[config.mk]
export PLATFORM = asap7
export DESIGN_NAME = psx_state_arbiter
export DESIGN_NICKNAME = d
export VERILOG_FILES = /design/src/rtl/psx_state_arbiter.sv
export SDC_FILE = /design/constraint.sdc
export NUM_CORES = 1
export LEC_CHECK = 0
export BUFFER_PORTS_ARGS = -buffer_cell BUFx3_ASAP7_75t_R
export CORE_MARGIN = 0.75
export CORE_UTILIZATION = 44
export CORNER = BC
export CTS_BUF_LIST = BUFx8_ASAP7_75t_R
export CTS_CLUSTER_DIAMETER = 40
export DETAILED_ROUTE_END_ITERATION = 6
export GPL_ROUTABILITY_DRIVEN = 0
export PLACE_DENSITY_LB_ADDON = 0.1
export REMOVE_ABC_BUFFERS = 1
export SETUP_SLACK_MARGIN = 30.0
export SLEW_MARGIN = 20
export SYNTH_ARGS = -nofsm -noshare
export SYNTH_HDL_FRONTEND = slang
export SYNTH_SLANG_ARGS = --single-unit
[constraint.sdc]
# times in ps, capacitances in fF
create_clock -name clk_i -period 490 [get_ports clk_i]
set_input_delay 98 -clock clk_i [delete_from_list [all_inputs] [get_ports clk_i]]
set_output_delay 98 -clock clk_i [all_outputs]
set_load 2 [all_outputs]
[src/rtl/psx_state_arbiter.sv]
// ---------------------------------------------------------------------------
// psx_state_arbiter
//   Round-robin arbiter that shares the PSX controller state-RAM write port
//   between requester A (host link) and requester B (local scanner). A grant
//   is only issued while no PSX packet is in progress, so a poll reply never
//   observes a half-written frame start. Once granted, a burst of len bytes
//   is written at consecutive (wrapping) addresses and always runs to the end.
//
// Ports
//   clk_i          system clock
//   reset_i        synchronous, active-high reset
//   a_req_i        A burst request, held until a_done_o
//   a_addr_i       A start address, sampled at grant
//   a_len_i        A byte count, sampled at grant (0 = empty burst)
//   a_data_i       A byte stream data
//   a_valid_i      A byte stream valid
//   a_ready_o      A byte accepted this cycle (combinational)
//   a_done_o       one-cycle pulse when the A burst completes
//   b_*            same set for requester B
//   port_busy_i    high while a PSX packet is active; blocks new grants
//   write_addr_o   state RAM write address
//   write_data_o   state RAM write data
//   write_en_o     state RAM write enable (one cycle after each handshake)
//   active_o       high while a burst is in BURST or FINISH
//   owner_o        0 = A, 1 = B; meaningful while active_o is high
// ---------------------------------------------------------------------------
module psx_state_arbiter #(
  parameter int unsigned ADDR_BITS = 5,
  parameter int unsigned DATA_BITS = 8
) (
  input  logic                 clk_i,
  input  logic                 reset_i,

  input  logic                 a_req_i,
  input  logic [ADDR_BITS-1:0] a_addr_i,
  input  logic [ADDR_BITS-1:0] a_len_i,
  input  logic [DATA_BITS-1:0] a_data_i,
  input  logic                 a_valid_i,
  output logic                 a_ready_o,
  output logic                 a_done_o,

  input  logic                 b_req_i,
  input  logic [ADDR_BITS-1:0] b_addr_i,
  input  logic [ADDR_BITS-1:0] b_len_i,
  input  logic [DATA_BITS-1:0] b_data_i,
  input  logic                 b_valid_i,
  output logic                 b_ready_o,
  output logic                 b_done_o,

  input  logic                 port_busy_i,

  output logic [ADDR_BITS-1:0] write_addr_o,
  output logic [DATA_BITS-1:0] write_data_o,
  output logic                 write_en_o,
  output logic                 active_o,
  output logic                 owner_o
);

  typedef enum logic [1:0] {
    S_IDLE   = 2'd0,
    S_BURST  = 2'd1,
    S_FINISH = 2'd2
  } state_e;

  localparam logic OWNER_A = 1'b0;
  localparam logic OWNER_B = 1'b1;

  // State and datapath registers
  state_e               state_q,      state_d;
  logic                 owner_q,      owner_d;
  logic                 last_owner_q, last_owner_d;
  logic [ADDR_BITS-1:0] addr_q,       addr_d;
  logic [ADDR_BITS-1:0] cnt_q,        cnt_d;
  logic [ADDR_BITS-1:0] len_q,        len_d;

  // Registered outputs
  logic                 write_en_q,   write_en_d;
  logic [ADDR_BITS-1:0] write_addr_q, write_addr_d;
  logic [DATA_BITS-1:0] write_data_q, write_data_d;
  logic                 a_done_q,     a_done_d;
  logic                 b_done_q,     b_done_d;
  logic                 active_q,     active_d;

  // Grant and handshake helpers
  logic                 winner;
  logic [ADDR_BITS-1:0] grant_addr;
  logic [ADDR_BITS-1:0] grant_len;
  logic                 own_valid;
  logic [DATA_BITS-1:0] own_data;
  logic                 in_burst;
  logic                 handshake;

  // Owner-side byte stream; the non-owner stream is never looked at
  assign in_burst  = (state_q == S_BURST);
  assign own_valid = (owner_q == OWNER_B) ? b_valid_i : a_valid_i;
  assign own_data  = (owner_q == OWNER_B) ? b_data_i  : a_data_i;
  assign handshake = in_burst && own_valid;

  // Ready is a pure decode of state/owner so the requester sees it in the same cycle
  assign a_ready_o = in_burst && (owner_q == OWNER_A);
  assign b_ready_o = in_burst && (owner_q == OWNER_B);

  assign write_en_o   = write_en_q;
  assign write_addr_o = write_addr_q;
  assign write_data_o = write_data_q;
  assign a_done_o     = a_done_q;
  assign b_done_o     = b_done_q;
  assign active_o     = active_q;
  assign owner_o      = owner_q;

  // Round-robin winner: a lone requester wins, a tie goes away from last_owner
  always_comb begin
    winner     = OWNER_A;
    grant_addr = a_addr_i;
    grant_len  = a_len_i;
    if (a_req_i && b_req_i) begin
      winner = ~last_owner_q;
    end else if (b_req_i) begin
      winner = OWNER_B;
    end
    if (winner == OWNER_B) begin
      grant_addr = b_addr_i;
      grant_len  = b_len_i;
    end
  end

  // Next-state and registered-output logic
  always_comb begin
    state_d      = state_q;
    owner_d      = owner_q;
    last_owner_d = last_owner_q;
    addr_d       = addr_q;
    cnt_d        = cnt_q;
    len_d        = len_q;
    write_en_d   = 1'b0;
    write_addr_d = write_addr_q;
    write_data_d = write_data_q;

    unique case (state_q)
      S_IDLE: begin
        if (!port_busy_i && (a_req_i || b_req_i)) begin
          owner_d = winner;
          addr_d  = grant_addr;
          len_d   = grant_len;
          cnt_d   = '0;
          state_d = (grant_len == '0) ? S_FINISH : S_BURST;
        end
      end

      S_BURST: begin
        // port_busy and req are deliberately ignored here: bursts never abort
        if (handshake) begin
          write_en_d   = 1'b1;
          write_addr_d = addr_q;
          write_data_d = own_data;
          addr_d       = addr_q + ADDR_BITS'(1);
          cnt_d        = cnt_q + ADDR_BITS'(1);
          if (cnt_q == len_q - ADDR_BITS'(1)) begin
            state_d = S_FINISH;
          end
        end
      end

      S_FINISH: begin
        last_owner_d = owner_q;
        state_d      = S_IDLE;
      end

      default: begin
        state_d = S_IDLE;
      end
    endcase

    // Done and active are registered from the next state so they line up with FINISH
    a_done_d = (state_d == S_FINISH) && (owner_d == OWNER_A);
    b_done_d = (state_d == S_FINISH) && (owner_d == OWNER_B);
    active_d = (state_d != S_IDLE);
  end

  // State register; last_owner resets to B so A wins the first tie
  always_ff @(posedge clk_i) begin
    if (reset_i) begin
      state_q      <= S_IDLE;
      owner_q      <= OWNER_A;
      last_owner_q <= OWNER_B;
      addr_q       <= '0;
      cnt_q        <= '0;
      len_q        <= '0;
      write_en_q   <= 1'b0;
      write_addr_q <= '0;
      write_data_q <= '0;
      a_done_q     <= 1'b0;
      b_done_q     <= 1'b0;
      active_q     <= 1'b0;
    end else begin
      state_q      <= state_d;
      owner_q      <= owner_d;
      last_owner_q <= last_owner_d;
      addr_q       <= addr_d;
      cnt_q        <= cnt_d;
      len_q        <= len_d;
      write_en_q   <= write_en_d;
      write_addr_q <= write_addr_d;
      write_data_q <= write_data_d;
      a_done_q     <= a_done_d;
      b_done_q     <= b_done_d;
      active_q     <= active_d;
    end
  end

endmodule
==> flow_metrics.tcl <==
set metrics [dict create \
    diodes 0 \
    period_share 0.604 \
    drc 0 \
    dpl.hpwl_um 421 \
    layout-drive-gt1-share 0.466 \
    vias 2171 \
    layout_commonest_cell "BUFx3" \
    initial_utilization 0.447 \
    cts_sinks 36 \
    p_per_area_nw_per_um2 8370 \
    wl_m3_um 259 \
    critical_path.max_fanout 15 \
    clock_latency_ps 36 \
    cp-end-kind "register" \
    syn_area_sq_um 29.5 \
    port_buffers 62 \
    cts_resized 0 \
    setup_viol 0 \
    slowest_delay_ps 61 \
    seq_area_frac_synth 0.356 \
    grt_overflow_total 0 \
    routedWlPerCell_um 1.57 \
    drt_pass1_iterations 2 \
    leakage_nw 24.0 \
    cpMaxStageDelayCell "DFFHQNx1" \
    hold_viol 0 \
    status "completed" \
    cp.arrival_ps 325 \
    tns_ps 0 \
    cts-root-buf "BUFx8" \
    cts_tree "done" \
    drv_cap 0 \
    grt_pass1_wl_um 933 \
    finalPower_w 0.000306 \
    slew_viol_final 0 \
    setup_slack_ps 194 \
    dp_cells 349 \
    relSlewSlack 0.628 \
    die_height_um 9.69 \
    yosysTopAreaCell "DFFHQNx1" \
    htree_num_levels 2 \
    worstPathCellList "INVx1 -> AOI21x1 -> OA21x2 -> OR5x1 -> XOR2x2 -> AND2x2" \
    min_period_ps 296 \
    rsz0062_at_grt "no" \
    viasPerCell 6.10 \
    ir_drop_mv 1.69 \
    worst_clock_skew_ps 1.84 \
    routed_wl_um 560 \
    crit_type "register to register" \
    avgSynthCellArea_sq_um 0.121 \
    synth_top_area_share 0.356 \
    final_nets 339 \
    areaGrowthSynthToFinish_pct 23.8 \
    die_w_um 9.69 \
    grt_usage 0.0793 \
    synthCells 243 \
    cts_buffer_depth 2 \
    numCtsBuffers 5 \
    dr.first_iter.drc_count 64 \
    min_path_type "register to register" \
    synth-seq-cells 36 \
    layout_common_cells "62 x BUFx3, 36 x DFFHQNx1, 25 x INVx1, 25 x AO21x1" \
    core-area_sq_um 66.0 \
    clkTransAtPathRegs_ps 11 \
    critPathLaunchType "register" \
    pin_count 63 \
    design.die.area_sq_um 93.9 \
    fp-row-count 30 \
    grt_pass1_vias 2162 \
    worst_pin_slew_ps 119 \
    synth_cell_types 25 \
    ys_top_cells_by_area "DFFHQNx1 36%, OA211x2 8.7%, AO21x1 7.4%" \
    wl_m2_um 234 \
    place_ws_ps 169 \
    final-instance-count-excl-fill 356 \
    cts_hold_buf 0 \
    fmax_mhz 3380 \
    grt_max_degree 28 \
    dr_wl_m4_um 44 \
    postCtsSetupBuffers 0 \
    required_ps 519 \
    ys_warn_count 1 \
    detail-route-antenna-nets 0 \
]
-- worst max-delay path: cells and delay by family (launching register included) --
kind / cells / cell delay (ps)
flip-flops: 1 / 61
buffers and inverters: 1 / 54
AO/OA/AOI/OAI: 2 / 89
XOR/XNOR: 1 / 26
AND/OR/NAND/NOR: 2 / 54
-- layer usage --
layer  GRT usage  up-vias  part of all wire
M6             0        0                 0
M5        0.0273        0             0.038
M3         0.155       96              0.46
M2         0.177     1109              0.42
M4        0.0257       32             0.079
M7             0        -                 0
M1             -      934                 -
-- sequential cells by signal, summed over array words and instances, names as in the netlist, 2 cells and up --
register	flops
len_q	5
cnt_q	5
write_data_o	8
write_addr_o	5
state_q	2
addr_q	5
-- kinds of logic (layout without fill, tap and decap cells) --
family                 after synthesis  after routing  share of synthesized area
AO/OA/AOI/OAI                       73             73                      0.263
XOR/XNOR                             7              7                     0.0380
flip-flops                          36             36                      0.356
buffers and inverters               43             96                     0.0884
AND/OR/NAND/NOR                     84             84                      0.255
-- worst paths after layout --
check        startpoint       end  slack [ps]  depth (start not counted)
max             owner_o  cnt_q[4]         194                          6
min            cnt_q[3]  cnt_q[3]          51                          2
max reg2reg     owner_o  cnt_q[4]         194                          6
min reg2reg    cnt_q[3]  cnt_q[3]          51                          2
-- cell usage after synthesis (all sizes together) --
master,n
AND3,7
OR2,4
INV,27
OA21,12
XOR2,5
AOI21,7
OR4,5
NAND2,22
OR3,18
OAI21,4
XNOR2,2
AOI221,1
AOI211,1
AO21,25
NOR2,4
BUF,16
AO32,1
OA211,22
OR5,3
AND2,21
DFFHQN,36
-- stage by stage --
| step | hold slack [ps] | cell area, sq um | util |
|---|---|---|---|
| after global routing | 53.2 | 36.5 | 0.553 |
| after floorplan | 48.7 | 28.1 | - |
| after global placement | 50.9 | 35.3 | 0.534 |
| after detailed placement | 50.4 | 35.3 | 0.534 |
| after CTS | 51.3 | 36.5 | 0.553 |
| final | 51.5 | 36.5 | 0.553 |
-- area by class of cell --
| cell class | instances | area, sq um |
|---|---|---|
| Sequential cell | 36 | 10.5 |
| Clock buffer | 7 | 1.22 |
| Timing Repair Buffer | 62 | 5.42 |
| Fill cell | 392 | 29.5 |
| Tap cell | 60 | 1.75 |
| Multi-Input combinational cell | 164 | 16.4 |
| Inverter | 27 | 1.22 |
-- power by group --
part / internal (W) / leakage (nW) / switching, W
clock network: 0.0000644 / 1.07 / 0.0000380
registers: 0.000122 / 5.84 / 0.00000628
logic: 0.0000416 / 17.1 / 0.0000336
(Power assumes the default switching activity.)
